## src/rtl/im_stage.sv

```systemverilog
// -----------------------------------------------------------------------------
// im_stage : RV32I memory-access stage (execute -> writeback)
//
// Purpose
//   Issues loads/stores to the data-memory port with byte/half/word lane
//   handling, extracts and sign/zero-extends load data, stalls upstream while
//   memory is busy, and registers results into the MEM->WB pipeline register.
//
// Ports
//   i_clk, i_rstn            clock (rising edge), async active-low reset
//   i_im_*                   instruction/control inputs from execute
//   o_dm_req/we/addr/wdata/be, i_dm_rdata/i_dm_ready
//                            data-memory request/response port
//   o_stall                  freeze PC/IF/ID/IE while an access is waiting
//   o_m_alu_out/dst/rf_we    combinational forwarding / hazard outputs
//   o_misaligned             registered one-cycle pulse on illegal access
//   o_iwb_*                  MEM->WB pipeline register outputs
//
// FSM states
//   state   | meaning
//   --------+-----------------------------------------------------------
//   S_IDLE  | no access outstanding; a legal access is issued from inputs
//   S_WAIT  | access issued, memory not ready; bus held from hold regs
// -----------------------------------------------------------------------------
module im_stage #(
    parameter int WIDTH       = 32,
    parameter int I_ADD_SIZE  = 32,
    parameter int RF_ADD_SIZE = 5
) (
    input  logic                   i_clk,
    input  logic                   i_rstn,
    input  logic [WIDTH-1:0]       i_im_alu_out,
    input  logic [WIDTH-1:0]       i_im_write_data,
    input  logic                   i_im_mem_we,
    input  logic                   i_im_mem_re,
    input  logic [2:0]             i_im_mem_size,
    input  logic                   i_im_rf_we_ctrl,
    input  logic [2:0]             i_im_rf_wb_src_ctrl,
    input  logic [WIDTH-1:0]       i_im_sx_data,
    input  logic [I_ADD_SIZE-1:0]  i_im_pc_plus_4,
    input  logic [WIDTH-1:0]       i_im_bu_next_dest_jb,
    input  logic [RF_ADD_SIZE-1:0] i_im_dst,
    output logic                   o_dm_req,
    output logic                   o_dm_we,
    output logic [WIDTH-1:0]       o_dm_addr,
    output logic [WIDTH-1:0]       o_dm_wdata,
    output logic [3:0]             o_dm_be,
    input  logic [WIDTH-1:0]       i_dm_rdata,
    input  logic                   i_dm_ready,
    output logic                   o_stall,
    output logic [WIDTH-1:0]       o_m_alu_out,
    output logic [RF_ADD_SIZE-1:0] o_m_dst,
    output logic                   o_m_rf_we,
    output logic                   o_misaligned,
    output logic [WIDTH-1:0]       o_iwb_load_data,
    output logic [WIDTH-1:0]       o_iwb_alu_out,
    output logic                   o_iwb_rf_we_ctrl,
    output logic [2:0]             o_iwb_rf_wb_src_ctrl,
    output logic [WIDTH-1:0]       o_iwb_sx_data,
    output logic [I_ADD_SIZE-1:0]  o_iwb_pc_plus_4,
    output logic [WIDTH-1:0]       o_iwb_bu_next_dest_jb,
    output logic [RF_ADD_SIZE-1:0] o_iwb_dst
);

    typedef enum logic {
        S_IDLE = 1'b0,
        S_WAIT = 1'b1
    } state_t;

    state_t state, state_nxt;

    // ---------------------------------------------------------------------
    // Access decode
    // ---------------------------------------------------------------------
    logic       access;
    logic [1:0] a;
    logic       size_ok;
    logic       align_ok;
    logic       legal;
    logic       issue;
    logic       illegal;

    assign access  = i_im_mem_we | i_im_mem_re;
    assign a       = i_im_alu_out[1:0];

    always_comb begin
        size_ok = 1'b0;
        if (i_im_mem_we) begin
            case (i_im_mem_size)
                3'b000, 3'b001, 3'b010: size_ok = 1'b1;
                default:                size_ok = 1'b0;
            endcase
        end else if (i_im_mem_re) begin
            case (i_im_mem_size)
                3'b000, 3'b001, 3'b010, 3'b100, 3'b101: size_ok = 1'b1;
                default:                                size_ok = 1'b0;
            endcase
        end
    end

    // size[1:0] = 01 is a halfword and 10 a word for every legal code
    assign align_ok = ~((i_im_mem_size[1:0] == 2'b01) & a[0]) &
                      ~((i_im_mem_size[1:0] == 2'b10) & (|a));
    assign legal    = size_ok & align_ok & ~(i_im_mem_we & i_im_mem_re);
    assign issue    = access & legal;
    assign illegal  = access & ~legal;

    // ---------------------------------------------------------------------
    // Lane formatting of the current request
    // ---------------------------------------------------------------------
    logic [3:0]       be_c;
    logic [WIDTH-1:0] wdata_c;

    always_comb begin
        be_c    = 4'b1111;
        wdata_c = i_im_write_data;
        case (i_im_mem_size[1:0])
            2'b00: begin
                be_c    = 4'b0001 << a;
                wdata_c = {4{i_im_write_data[7:0]}};
            end
            2'b01: begin
                be_c    = a[1] ? 4'b1100 : 4'b0011;
                wdata_c = {2{i_im_write_data[15:0]}};
            end
            default: begin
                be_c    = 4'b1111;
                wdata_c = i_im_write_data;
            end
        endcase
    end

    // ---------------------------------------------------------------------
    // Request hold registers: captured when an access enters WAIT so the bus
    // stays stable regardless of what upstream does with its inputs.
    // ---------------------------------------------------------------------
    logic [WIDTH-1:0] hold_addr;
    logic [WIDTH-1:0] hold_wdata;
    logic [3:0]       hold_be;
    logic             hold_we;
    logic [2:0]       hold_size;
    logic [1:0]       hold_off;

    always_ff @(posedge i_clk or negedge i_rstn) begin
        if (!i_rstn) begin
            hold_addr  <= '0;
            hold_wdata <= '0;
            hold_be    <= '0;
            hold_we    <= 1'b0;
            hold_size  <= '0;
            hold_off   <= '0;
        end else if ((state == S_IDLE) && issue && !i_dm_ready) begin
            hold_addr  <= {i_im_alu_out[WIDTH-1:2], 2'b00};
            hold_wdata <= wdata_c;
            hold_be    <= be_c;
            hold_we    <= i_im_mem_we;
            hold_size  <= i_im_mem_size;
            hold_off   <= a;
        end
    end

    // ---------------------------------------------------------------------
    // FSM
    // ---------------------------------------------------------------------
    logic req_raw;

    always_ff @(posedge i_clk or negedge i_rstn) begin
        if (!i_rstn) begin
            state <= S_IDLE;
        end else begin
            state <= state_nxt;
        end
    end

    always_comb begin
        state_nxt = state;
        req_raw   = 1'b0;
        case (state)
            S_IDLE: begin
                if (issue) begin
                    req_raw = 1'b1;
                    if (!i_dm_ready) begin
                        state_nxt = S_WAIT;
                    end
                end
            end
            S_WAIT: begin
                req_raw = 1'b1;
                if (i_dm_ready) begin
                    state_nxt = S_IDLE;
                end
            end
            default: state_nxt = S_IDLE;
        endcase
    end

    // Request is gated by reset so it drops the moment reset asserts, even
    // though the decode above is purely combinational from the inputs.
    assign o_dm_req = req_raw & i_rstn;
    assign o_stall  = o_dm_req & ~i_dm_ready;

    // Bus fields are zeroed when no request is active to keep the port quiet.
    always_comb begin
        o_dm_addr  = '0;
        o_dm_wdata = '0;
        o_dm_be    = '0;
        o_dm_we    = 1'b0;
        if (o_dm_req) begin
            if (state == S_WAIT) begin
                o_dm_addr  = hold_addr;
                o_dm_wdata = hold_wdata;
                o_dm_be    = hold_be;
                o_dm_we    = hold_we;
            end else begin
                o_dm_addr  = {i_im_alu_out[WIDTH-1:2], 2'b00};
                o_dm_wdata = wdata_c;
                o_dm_be    = be_c;
                o_dm_we    = i_im_mem_we;
            end
        end
    end

    // ---------------------------------------------------------------------
    // Load extraction
    // ---------------------------------------------------------------------
    logic [2:0]       ld_size;
    logic [1:0]       ld_off;
    logic             ld_active;
    logic [WIDTH-1:0] lane;
    logic [WIDTH-1:0] load_data;

    assign ld_size   = (state == S_WAIT) ? hold_size : i_im_mem_size;
    assign ld_off    = (state == S_WAIT) ? hold_off  : a;
    assign ld_active = o_dm_req & ~o_dm_we;
    assign lane      = i_dm_rdata >> {ld_off, 3'b000};

    always_comb begin
        load_data = '0;
        if (ld_active) begin
            case (ld_size)
                3'b000:  load_data = {{(WIDTH-8){lane[7]}}, lane[7:0]};
                3'b001:  load_data = {{(WIDTH-16){lane[15]}}, lane[15:0]};
                3'b100:  load_data = {{(WIDTH-8){1'b0}}, lane[7:0]};
                3'b101:  load_data = {{(WIDTH-16){1'b0}}, lane[15:0]};
                default: load_data = i_dm_rdata;
            endcase
        end
    end

    // ---------------------------------------------------------------------
    // Forwarding / hazard outputs
    // ---------------------------------------------------------------------
    assign o_m_alu_out = i_im_alu_out;
    assign o_m_dst     = i_im_dst;
    assign o_m_rf_we   = i_im_rf_we_ctrl;

    // ---------------------------------------------------------------------
    // MEM->WB pipeline register
    // ---------------------------------------------------------------------
    always_ff @(posedge i_clk or negedge i_rstn) begin
        if (!i_rstn) begin
            o_misaligned          <= 1'b0;
            o_iwb_load_data       <= '0;
            o_iwb_alu_out         <= '0;
            o_iwb_rf_we_ctrl      <= 1'b0;
            o_iwb_rf_wb_src_ctrl  <= '0;
            o_iwb_sx_data         <= '0;
            o_iwb_pc_plus_4       <= '0;
            o_iwb_bu_next_dest_jb <= '0;
            o_iwb_dst             <= '0;
        end else if (o_stall) begin
            // bubble: only the write enable and the pulse matter downstream
            o_iwb_rf_we_ctrl <= 1'b0;
            o_misaligned     <= 1'b0;
        end else begin
            o_misaligned          <= illegal;
            o_iwb_load_data       <= load_data;
            o_iwb_alu_out         <= i_im_alu_out;
            o_iwb_rf_we_ctrl      <= i_im_rf_we_ctrl & ~illegal;
            o_iwb_rf_wb_src_ctrl  <= i_im_rf_wb_src_ctrl;
            o_iwb_sx_data         <= i_im_sx_data;
            o_iwb_pc_plus_4       <= i_im_pc_plus_4;
            o_iwb_bu_next_dest_jb <= i_im_bu_next_dest_jb;
            o_iwb_dst             <= i_im_dst;
        end
    end

endmodule

```

## config.mk

```make
export PLATFORM = asap7
export DESIGN_NAME = im_stage
export DESIGN_NICKNAME = d
export VERILOG_FILES = /design/src/rtl/im_stage.sv
export SDC_FILE = /design/constraint.sdc
export NUM_CORES = 1
export LEC_CHECK = 0
export ABC_CLOCK_PERIOD_IN_PS = 820
export BUFFER_PORTS_ARGS = -buffer_cell BUFx2_ASAP7_75t_R
export CELL_PAD_IN_SITES_DETAIL_PLACEMENT = 0
export CELL_PAD_IN_SITES_GLOBAL_PLACEMENT = 1
export CORE_ASPECT_RATIO = 1.1
export CORE_MARGIN = 2.5
export CORE_UTILIZATION = 43
export CORNER = TC
export DETAILED_ROUTE_END_ITERATION = 12
export PLACE_DENSITY = 0.93
export SLEW_MARGIN = 15
export SYNTH_ARGS = -nofsm -noshare
export SYNTH_HDL_FRONTEND = slang
export SYNTH_SLANG_ARGS = --single-unit
```

## constraint.sdc

```tcl
# times in ps, capacitances in fF
create_clock -name i_clk -period 820 [get_ports i_clk]
set_input_delay 123 -clock i_clk [delete_from_list [all_inputs] [get_ports i_clk]]
set_output_delay 123 -clock i_clk [all_outputs]
set_load 1 [all_outputs]
```

======== Word level (Yosys, flattened, before mapping) ========
Index checks and enable logic that the tools add are counted.
W data, S select, Z words.
operators by class
  reductions and logical operators ........ 9
  muxes and demuxes ....................... 26
  shift-type cells ........................ 2
  equal/unequal tests ..................... 9
  bitwise gates (word level) .............. 21
operators with widths
  kind                   number
  $mux W32               5
  $pmux W32 S4           1
  $pmux W32 S2           1
  $shr A32 B5 Y16        1
  $and A1 B1 Y1          12
  $eq A3 B3 Y1 const B   4
  $mux W4                3
  $mux W1                11
  $not A1 Y1             8
  $pmux W4 S2            1
  $eq A3 B1 Y1 const B   2
  $logic_not A3 Y1       2
  $reduce_or A5 Y1       1
  $pmux W1 S2            2
  $shl A1 B2 Y4 const A  1
  $eq A3 B2 Y1 const B   1
  $mux W3                1
  $reduce_or A3 Y1       1
  $eq A2 B1 Y1 const B   1
  $eq A2 B2 Y1 const B   1
  $logic_and A1 B1 Y1    2
  $logic_not A2 Y1       1
  $mux W2                1
  $reduce_or A2 Y1       1
  2 further kinds        2
word-level totals
  bits of input ports ..................... 209
  output and inout bits ................... 279
  word-level logic and storage cells ...... 83
  register bits ........................... 243

======== Logic depth before layout (Yosys ltp) ========
Gate-level depths: netlist of run 1.
  depth after elaboration ................. 15
  depth in mapped cells ................... 10
  mapped depth without buffers ............ 7

======== Worst setup path after synthesis of run 1 ========
OpenSTA, ideal clock, no wires.
  kind .................................... input port to output port
  from .................................... input port i_im_mem_size[1]
  to ...................................... output port o_dm_be[0]
  path buffers ............................ 4
  setup slack ............................. 347.7 ps
  data arrival time ....................... 349.3 ps
  stages on the path ...................... 8
  path through ............................ BUFx3 OA31x2 OAI21x1 OA211x2 BUFx3 BUFx2 BUFx2 OA211x2
on the way
  longest elaborated chain between the ends .. 12
  elaborated cells on any way between the ends .. 28
ends and longest elaborated chain
  item                                        RTL line  source
  start, declared                             36        input logic [2:0] i_im_mem_size,
  $eq A3 B1 Y1, or another cell as far along  89, 94
  $reduce_or A5 Y1                            94        case (i_im_mem_size)
  $mux W1                                     94
  $mux W1                                     93        end else if (i_im_mem_re) begin
  $mux W1                                     88        if (i_im_mem_we) begin
  $and A1 B1 Y1 (2 in series)                 104       assign legal = size_ok & align_ok & ~(i_im_mem_we & i_im_mem_re);
  $and A1 B1 Y1                               105       assign issue = access & legal;
  $mux W1                                     180       if (issue) begin
  $pmux W1 S2                                 178       case (state)
  $and A1 B1 Y1                               199       assign o_dm_req = req_raw & i_rstn;
  $mux W4 (*)                                 208       if (o_dm_req) begin
  end, declared                               47        output logic [3:0] o_dm_be,
Mark *: on every way between the ends. The rest lies on a longest branch, timed or not.

======== Worst setup path after layout of run 1 ========
  from .................................... register state
  to ...................................... output port o_dm_addr[17]
on the way
  longest elaborated chain between the ends .. 4
  elaborated cells on any way between the ends .. 5
ends and longest elaborated chain
  item                    RTL line  source
  start, declared         70        state_t state, state_nxt;
  start signal, assigned  171       state <= state_nxt;
  $not A1 Y1              --
  $pmux W1 S2             178
  $and A1 B1 Y1           199
  $mux W32 (*)            208
  end, declared           45        output logic [WIDTH-1:0] o_dm_addr,
Marked as above.

==> results.toml, run 1 <==
[cts]
cts_buffers = 14
clock_sinks = 243
clk_pin_slew_ps = 18
cts_hold_buf = 0
cts_setup_buffers = 0
cts_resized = 0
htreeDepth = 1
cts_tree = "built"
max-clock-path-buffers = 3
cts_root_buf = "BUFx8"
insertion_delay_ps = 81

[placed_design]
place_hpwl_mm = 4.48
io_buffers = 485
pre_cts_slack_ps = 222
place_congestion = 0.583
dp.cells = 2105

[timing]
fin_crit_sh = 0.893
whs_ps = 39.1
finalHoldViolations = 0
min_period_ps = 732
slew_headroom = 0.193
setup_ws_ps = 87.6
finalClockSkew_ps = 7.06
final.setup.tns_ps = 0
tightest_slew_ps = 258
rsz0062_at_grt = "false"
finalSetupViolCount = 0
drv_slew = 0
max_freq_ghz = 1.37

[route]
ant_nets = 0
vias = 15516
drt-pass1-iter-count = 6
drt_iter0_drc = 662
wl_mm = 5.93
routedWlPerCell_um = 2.78
drc = 0
viasPerCell = 7.28
m3_wirelength_mm = 2.63
m4WireLength_mm = 1.05
wl_m2_mm = 1.78

[critical_path]
required_ps = 697
worst-setup-path-type = "flip-flop to output port"
end_kind = "output port"
cp_max_fo = 113
crit_path_start_kind = "flip-flop"
arrival_ps = 609

[logic_synthesis]
yosys_warnings = 1
yosysMostFrequentCell = "AO21x1"
synthesis.area_um2 = 185
synthFlopType = "DFFASRHQNx1"
synth.largest_area_cell = "DFFASRHQNx1"
seq_area_frac_synth = 0.497
avgSynthCellArea_um2 = 0.137
synth_async_sr_flop_share = 1.00
synth_top_area_frac = 0.497
yosys-top-cells-count = "247 x AO21x1, 243 x DFFASRHQNx1, 184 x INVx1, 142 x AND3x1, 141 x BUFx2"
netlist_instances = 1358
ys_types = 31
synth_area_leaders = "DFFASRHQNx1 50%, AO21x1 12%, AND3x1 6.7%, BUFx2 5.5%, OA211x2 4.7%"
ys_seq_elements = 243

[global_routing]
grt_pass1_wl_mm = 8.49
grt_max_degree = 216
grt_usage = 0.101
grt_pass1_vias = 13693
globalRouteOverflowTotal = 0

[power_and_ir_drop]
p_leak_nw = 166
p_per_area_mw_per_mm2 = 3590
irDropWorstVdd_v = 0.00210

[layout]
fillers = 2248
area.growth.synth_to_final_pct = 25.7
fin_nets = 2176
final_util = 0.554
diodes = 0
fin_cells = 2132
drive_above_1_share = 0.354

[floorplanning]
num_rows = 79
core_region_area_um2 = 420
io-pin-count = 488
die-width_um = 24.8
start_util = 0.441
fp.dieArea_um2 = 664
die_h_um = 26.8

[job]
cap_violations = 0

[min_path]
worst_hold_path_type = "primary input to async pin"

[status]
status = "completed"
area by class of cell:
| class | count | area (um2) | share of cell area |
|---|---|---|---|
| clock buffer | 21 | 5.15 | 0.0221 |
| multi-input combinational | 778 | 73.8 | 0.317 |
| clock inverter | 2 | 0.175 | 0.000751 |
| tie | 245 | 10.7 | 0.0460 |
| inverter | 186 | 8.22 | 0.0353 |
| tap | 158 | 4.61 | 0.0198 |
| timing repair buffer | 499 | 38.2 | 0.164 |
| sequential | 243 | 92.1 | 0.395 |
where the power goes:
part	internal (mW)	switching, mW
registers	0.337	0.0323
clock network	0.131	0.120
logic	0.106	0.110
total	0.574	0.262
path summary, 6_finish.rpt:
check	from	slack, ps	to	cells past startpoint
hold / removal	i_rstn	39	hold_addr[11]$_DFFE_PN0P_	1
min in group i_clk	i_im_bu_next_dest_jb[0]	57	o_iwb_bu_next_dest_jb[0]$_DFFE_PN0N_	2
setup / recovery	state$_DFF_PN0_	88	o_dm_addr[17]	7
hold reg to reg	o_iwb_load_data[2]$_DFFE_PN0N_	68	o_iwb_load_data[2]$_DFFE_PN0N_	2
setup reg to reg	state$_DFF_PN0_	228	o_iwb_sx_data[18]$_DFFE_PN0N_	6
max in group asynchronous	i_rstn	608	o_iwb_bu_next_dest_jb[28]$_DFFE_PN0N_	3
routing by layer:
metal | part of all wire | track usage
M4 | 0.18 | 0.0618
M7 | 0 | 0
M6 | 0 | 0
M5 | 0.080 | 0.0413
M3 | 0.44 | 0.192
M2 | 0.30 | 0.204
kinds of logic after synthesis:
family                 count (synthesis)  share of synthesized area
flip-flops                           243                      0.497
AO/OA/AOI/OAI                        425                      0.231
other                                  2                   0.000472
AND/OR/NAND/NOR                      353                      0.168
buffers and inverters                335                      0.104
layout by cell type, fill, tap and decap left out, types with 39 or more instances in the layout:
cell type    Yosys  layout
AO32x1          39      39
OA211x2         75      75
DFFASRHQNx1    243     243
AND3x1         142     142
BUFx2          141     487
INVx1          184     183
TIEHIx1          1     243
AND2x2          47      47
AO21x1         247     247
NAND2x1         91      91
NOR2x1          55      55
state kept, by name, summed over array words and instances (netlist names), 4 cells and up:
name / flops
o_iwb_dst: 5
hold_addr: 30
o_iwb_pc_plus_4: 32
o_iwb_alu_out: 32
o_iwb_bu_next_dest_jb: 32
o_iwb_load_data: 32
hold_wdata: 32
o_iwb_sx_data: 32
hold_be: 4
worst max-delay path: stages (launching register included):
cell and delay (ps):
DFFASRHQNx1 122, INVx4 75, AO21x1 43, OA211x2 40
BUFx10 39, BUFx24 55, OA211x2 73, BUFx2 23
through the flow:
| step | cell area (um2) | power, mW |
|---|---|---|
| after floorplan | 196 | 0.520 |
| after global placement | 226 | 0.587 |
| after global routing | 233 | 0.864 |
| after CTS | 232 | 0.837 |
| final | 233 | 0.836 |
| after detailed placement | 226 | 0.589 |
(Power assumes the default switching activity.)
==> run 2, diff against run 1 <==
--- a/config.mk
+++ b/config.mk
@@ -5,16 +5,17 @@
 export SDC_FILE = /design/constraint.sdc
 export NUM_CORES = 1
 export LEC_CHECK = 0
+export ABC_AREA = 1
 export ABC_CLOCK_PERIOD_IN_PS = 820
 export BUFFER_PORTS_ARGS = -buffer_cell BUFx2_ASAP7_75t_R
 export CELL_PAD_IN_SITES_DETAIL_PLACEMENT = 0
 export CELL_PAD_IN_SITES_GLOBAL_PLACEMENT = 1
 export CORE_ASPECT_RATIO = 1.1
 export CORE_MARGIN = 2.5
-export CORE_UTILIZATION = 43
+export CORE_UTILIZATION = 46
 export CORNER = TC
 export DETAILED_ROUTE_END_ITERATION = 12
-export PLACE_DENSITY = 0.93
+export PLACE_DENSITY = 0.94
 export SLEW_MARGIN = 15
 export SYNTH_ARGS = -nofsm -noshare
 export SYNTH_HDL_FRONTEND = slang
==> results.toml, run 2 <==
[logic_synthesis]
yosys-top-cells-count = "243 x DFFASRHQNx1, 223 x INVx1, 203 x NAND2x2, 201 x NOR2x1, 161 x NAND2x1"
synthesis.area_um2 = 236
ys_types = 29
ys_seq_elements = 243
synthFlopType = "DFFASRHQNx1"
yosysMostFrequentCell = "DFFASRHQNx1"
synth_area_leaders = "DFFASRHQNx1 39%, NAND2x2 13%, NOR2x1 7.4%, OR4x1 6.5%, NAND2x1 6.0%"
yosys_warnings = 1
seq_area_frac_synth = 0.390
synth_async_sr_flop_share = 1.00
synth_top_area_frac = 0.390
netlist_instances = 1751
avgSynthCellArea_um2 = 0.135
synth.largest_area_cell = "DFFASRHQNx1"

[floorplanning]
num_rows = 87
io-pin-count = 488
die-width_um = 26.6
start_util = 0.467
core_region_area_um2 = 506
die_h_um = 28.8
fp.dieArea_um2 = 766

[layout]
fillers = 2629
area.growth.synth_to_final_pct = 19.6
final_util = 0.559
drive_above_1_share = 0.376
fin_nets = 2564
layout_common_cells = "485 x BUFx2, 243 x DFFASRHQNx1, 243 x TIEHIx1"
fin_cells = 2538
final_common_cell = "BUFx2"
diodes = 0

[global_routing]
globalRouteOverflowTotal = 0
grt_pass1_vias = 16081
grt_pass1_wl_mm = 9.70
grt_max_degree = 154
use_m4 = 0.0569
grt_usage = 0.0993
grt.busiest_layer = "M2"
gr-usage-m3 = 0.181
grt_use_m2 = 0.216

[cts]
cts_resized = 0
cts_hold_buf = 0
max-clock-path-buffers = 3
cts_root_buf = "BUFx8"
cts_buffers = 15
clock_sinks = 243
cts_setup_buffers = 0
cts_tree = "built"
clk_pin_slew_ps = 19
insertion_delay_ps = 85
htreeDepth = 1

[route]
routedWlPerCell_um = 2.59
ant_nets = 0
drt_iter0_drc = 290
drt-pass1-iter-count = 4
vias = 17247
drc = 0
viasPerCell = 6.80
wl_mm = 6.56

[critical_path]
path_buf_inv = 3
slowest_stage = "DFFASRHQNx1"
arrival_ps = 565
required_ps = 697
crit_path_start_kind = "flip-flop"
worst-setup-path-type = "flip-flop to output port"
end_kind = "output port"
crit_family = "buffers and inverters"
critPathMaxStageDelay_ps = 105
cp_max_fo = 67
critical_path.cell_chain = "INVx2, AOI21x1, NOR2x2, BUFx3, AND2x2, BUFx2"

[timing]
finalSetupViolCount = 0
slew_headroom = 0.265
fin_crit_sh = 0.840
min_period_ps = 688
final.setup.tns_ps = 0
tightest_slew_ps = 235
finalClockSkew_ps = 7.87
max_freq_ghz = 1.45
drv_slew = 0
finalHoldViolations = 0
rsz0062_at_grt = "false"

[placed_design]
place_congestion = 0.572
io_buffers = 485
place_hpwl_mm = 5.09
dp.cells = 2505

[job]
cap_violations = 0

[power_and_ir_drop]
irDropWorstVdd_v = 0.00252
p_leak_nw = 192
p_per_area_mw_per_mm2 = 3320
finalPower_mw = 0.938

[status]
status = "completed"

[min_path]
worst_hold_path_type = "primary input to async pin"
==> run 2: cell count changes after synthesis, moves of 75 or more <==
cell | previous run | this run
NAND2x2 | 1 | 203
AO21x1 | 247 | 74
OR4x1 | 0 | 151
NOR2x1 | 55 | 201
AND3x1 | 142 | 7
AND2x2 | 47 | 131
OA211x2 | 75 | 0
OAI21x1 | 2 | 77
==> run 2: worst register-to-register path: stages, from the launching register on <==
cell and delay (ps):
DFFASRHQNx1 105, INVx2 99, NAND2x1 70, NAND2x2 74, NAND3x1 24, AOI21x1 72, BUFx3 67, NOR3x1 25
OAI21x1 15
==> run 2: path summary, 6_finish.rpt <==
check | startpoint | to | slack (ps) | cells past startpoint
min in group i_clk | i_im_sx_data[22] | o_iwb_sx_data[22]$_DFFE_PN0N_ | 54 | 3
setup reg to reg | state$_DFF_PN0_ | o_iwb_load_data[20]$_DFFE_PN0N_ | 248 | 8
hold / removal | i_rstn | hold_addr[9]$_DFFE_PN0P_ | 24 | 1
hold reg to reg | o_iwb_alu_out[30]$_DFFE_PN0N_ | o_iwb_alu_out[30]$_DFFE_PN0N_ | 66 | 2
max in group asynchronous | i_rstn | o_iwb_bu_next_dest_jb[26]$_DFFE_PN0N_ | 603 | 2
setup / recovery | state$_DFF_PN0_ | o_dm_addr[20] | 132 | 6
==> run 2: kinds of logic (layout without fill, tap and decap cells) <==
group                  after synthesis  count (layout)  synth area share
AND/OR/NAND/NOR                    910             910             0.410
buffers and inverters              392             762             0.105
AO/OA/AOI/OAI                      204             204            0.0948
flip-flops                         243             243             0.390
other                                2             245          0.000370
==> run 2: power by group <==
group | internal, mW | total (mW) | switching (mW)
Combinational | 0.130 | 0.309 | 0.179
Clock | 0.138 | 0.267 | 0.129
Sequential | 0.335 | 0.362 | 0.0267
==> run 2: routing by layer <==
layer	routed length, um	vias up
M1	-	6421
M2	2230	9288
M3	2830	1247
M4	1060	275
M5	443	10
M6	0	6
M7	0	-
==> run 2: final cells by class <==
class | instances | area, um2 | share of cell area
Inverter | 228 | 10.1 | 0.0358
Tie cell | 245 | 10.7 | 0.0379
Clock buffer | 21 | 5.28 | 0.0187
Timing Repair Buffer | 508 | 39.5 | 0.140
Clock inverter | 5 | 0.569 | 0.00201
Tap cell | 174 | 5.07 | 0.0179
Sequential cell | 243 | 92.1 | 0.326
Multi-Input combinational cell | 1114 | 119 | 0.422
==> run 2: stage by stage <==
step                hold WS [ps]  setup slack (ps)  area [um2]
floorplan                   65.9               334         247
global placement            66.9               208         275
detailed placement          67.7               201         275
CTS                         31.8               137         281
global route                17.9               119         283
finish                      24.1               132         283
==> run 3, diff against run 2 <==
--- a/config.mk
+++ b/config.mk
@@ -6,16 +6,16 @@
 export NUM_CORES = 1
 export LEC_CHECK = 0
 export ABC_AREA = 1
-export ABC_CLOCK_PERIOD_IN_PS = 820
+export ABC_CLOCK_PERIOD_IN_PS = 605
 export BUFFER_PORTS_ARGS = -buffer_cell BUFx2_ASAP7_75t_R
 export CELL_PAD_IN_SITES_DETAIL_PLACEMENT = 0
 export CELL_PAD_IN_SITES_GLOBAL_PLACEMENT = 1
 export CORE_ASPECT_RATIO = 1.1
 export CORE_MARGIN = 2.5
-export CORE_UTILIZATION = 46
+export CORE_UTILIZATION = 39
 export CORNER = TC
 export DETAILED_ROUTE_END_ITERATION = 12
-export PLACE_DENSITY = 0.94
+export PLACE_DENSITY = 0.86
 export SLEW_MARGIN = 15
 export SYNTH_ARGS = -nofsm -noshare
 export SYNTH_HDL_FRONTEND = slang
==> constraint.sdc (replaced) <==
# times in ps, capacitances in fF
create_clock -name i_clk -period 605 [get_ports i_clk]
set_input_delay 90.75 -clock i_clk [delete_from_list [all_inputs] [get_ports i_clk]]
set_output_delay 90.75 -clock i_clk [all_outputs]
set_load 1 [all_outputs]
==> results.toml, run 3 (synthesis results as in run 2) <==
[status]
status = "completed"

[placed_design]
place_hpwl_mm = 5.23
io_buffers = 485
place_congestion = 0.573
dp.cells = 2528

[floorplanning]
die-width_um = 28.5
die_h_um = 30.8
core_region_area_um2 = 595
num_rows = 94
start_util = 0.398
io-pin-count = 488
fp.dieArea_um2 = 878

[cts]
cts_tree = "built"
max-clock-path-buffers = 3
clk_pin_slew_ps = 16
insertion_delay_ps = 84
cts_buffers = 16
clock_sinks = 243
cts_root_buf = "BUFx8"
cts_setup_buffers = 0
htreeDepth = 1

[timing]
finalClockSkew_ps = 6.48
whs_ps = 22.8
finalHoldViolations = 0
rsz0062_at_grt = "false"
finalSetupViolCount = 0
slew_headroom = 0.180
tightest_slew_ps = 262
drv_slew = 0
fin_crit_sh = 0.920
final.setup.tns_ps = 0
min_period_ps = 556
max_freq_ghz = 1.80

[layout]
area.growth.synth_to_final_pct = 20.3
fin_cells = 2561
drive_above_1_share = 0.378
fin_nets = 2572
diodes = 0
final_common_cell = "BUFx2"
layout_common_cells = "488 x BUFx2, 243 x DFFASRHQNx1, 243 x TIEHIx1"

[power_and_ir_drop]
clkPwrFrac = 0.297
p_sw_mw = 0.452
irDropWorstVdd_v = 0.00207
p_per_area_mw_per_mm2 = 4560
pwr-share-comb = 0.325
swShare = 0.348
p_leak_nw = 194
power_frac_seq = 0.378
intPower_mw = 0.845

[critical_path]
crit_path_start_kind = "primary input"
critPathMaxStageDelay_ps = 64
slowest_stage = "BUFx24"
path_buf_inv = 6
critical_path.cell_chain = "BUFx2, INVx4, AND3x1, NOR2x1, AOI21x1, BUFx10, BUFx24, NOR3x1, BUFx3, INVx2, OAI21x1"
crit_family = "buffers and inverters"
required_ps = 662
cp_max_fo = 85
arrival_ps = 614
worst-setup-path-type = "primary input to flip-flop"
end_kind = "flip-flop"

[min_path]
worst_hold_path_type = "primary input to async pin"

[route]
routedWlPerCell_um = 2.63
m3_wirelength_mm = 2.90
ant_nets = 0
viasPerCell = 6.73
drt_iter0_drc = 298
wl_mm = 6.75
vias = 17239
m4WireLength_mm = 1.03
wl_m2_mm = 2.33
drc = 0
drt-pass1-iter-count = 3

[global_routing]
grt_pass1_vias = 16100
globalRouteOverflowTotal = 0
grt_max_degree = 154
grt_pass1_wl_mm = 9.87
grt_usage = 0.0889

[job]
cap_violations = 0
run 3: changes by cell type in the layout (fill, tap and decap cells not counted), sizes merged:
cell  previous run  this run
BUF            529       541
INV            233       230
run 3: timing repair:
action	4_1_cts	5_1_grt
resized for setup	0	0
hold buffers	0	1
endpoints found under the hold margin	0	3
run 3: worst register-to-register path, stage delays in order (launching register included):
cell,delay (ps)
DFFASRHQNx1,68
INVx2,27
AOI21x1,23
BUFx10,33
BUFx24,108
NOR3x1,83
BUFx3,49
INVx2,61
OAI21x1,38
run 3: final timing paths:
path | from | to | slack [ps] | cells past startpoint
max | i_im_mem_size[1] | o_iwb_load_data[28]$_DFFE_PN0N_ | 49 | 11
min | i_rstn | hold_addr[20]$_DFFE_PN0P_ | 23 | 2
max reg2reg | state$_DFF_PN0_ | o_iwb_load_data[28]$_DFFE_PN0N_ | 90 | 8
min reg2reg | o_iwb_alu_out[31]$_DFFE_PN0N_ | o_iwb_alu_out[31]$_DFFE_PN0N_ | 67 | 2
max in group asynchronous | i_rstn | o_iwb_load_data[8]$_DFFE_PN0N_ | 331 | 5
min in group i_clk | i_im_pc_plus_4[27] | o_iwb_pc_plus_4[27]$_DFFE_PN0N_ | 27 | 3
run 3: power groups by stage:
stage,Clock (mW),Combinational [mW],Sequential (mW)
global placement,0,0.415,0.498
global route,0.407,0.445,0.494
detailed placement,0,0.418,0.499
CTS,0.393,0.419,0.491
floorplan,0,0.312,0.494
finish,0.385,0.421,0.490
run 3: stage by stage:
| step | setup slack [ps] | total power [mW] | utilization | cell area, um2 |
|---|---|---|---|---|
| after CTS | 102 | 1.30 | 0.475 | 283 |
| after detailed placement | 81.8 | 0.917 | 0.464 | 276 |
| final | 48.7 | 1.30 | 0.478 | 284 |
| after global placement | 90.1 | 0.912 | 0.464 | 276 |
| after global routing | 40.9 | 1.34 | 0.478 | 284 |
| after floorplan | 183 | 0.806 | - | 247 |
run 3: area by class of cell:
| type | instances | area, um2 |
|---|---|---|
| Fill cell | 3034 | 310 |
| Timing Repair Buffer | 515 | 40.2 |
| Tie cell | 245 | 10.7 |
| Multi-Input combinational cell | 1114 | 119 |
| Tap cell | 188 | 5.48 |
| Clock buffer | 26 | 6.24 |
| Sequential cell | 243 | 92.1 |
| Clock inverter | 2 | 0.146 |
| Inverter | 228 | 10.1 |
run 3: metal layers:
metal  GRT usage  vias to the layer above  share of wire
M3         0.160                     1199           0.43
M4        0.0530                      285           0.15
M5        0.0382                        2          0.072
M1             -                     6438              -
M6             0                        0              0
M2         0.190                     9315           0.35
M7             0                        -              0
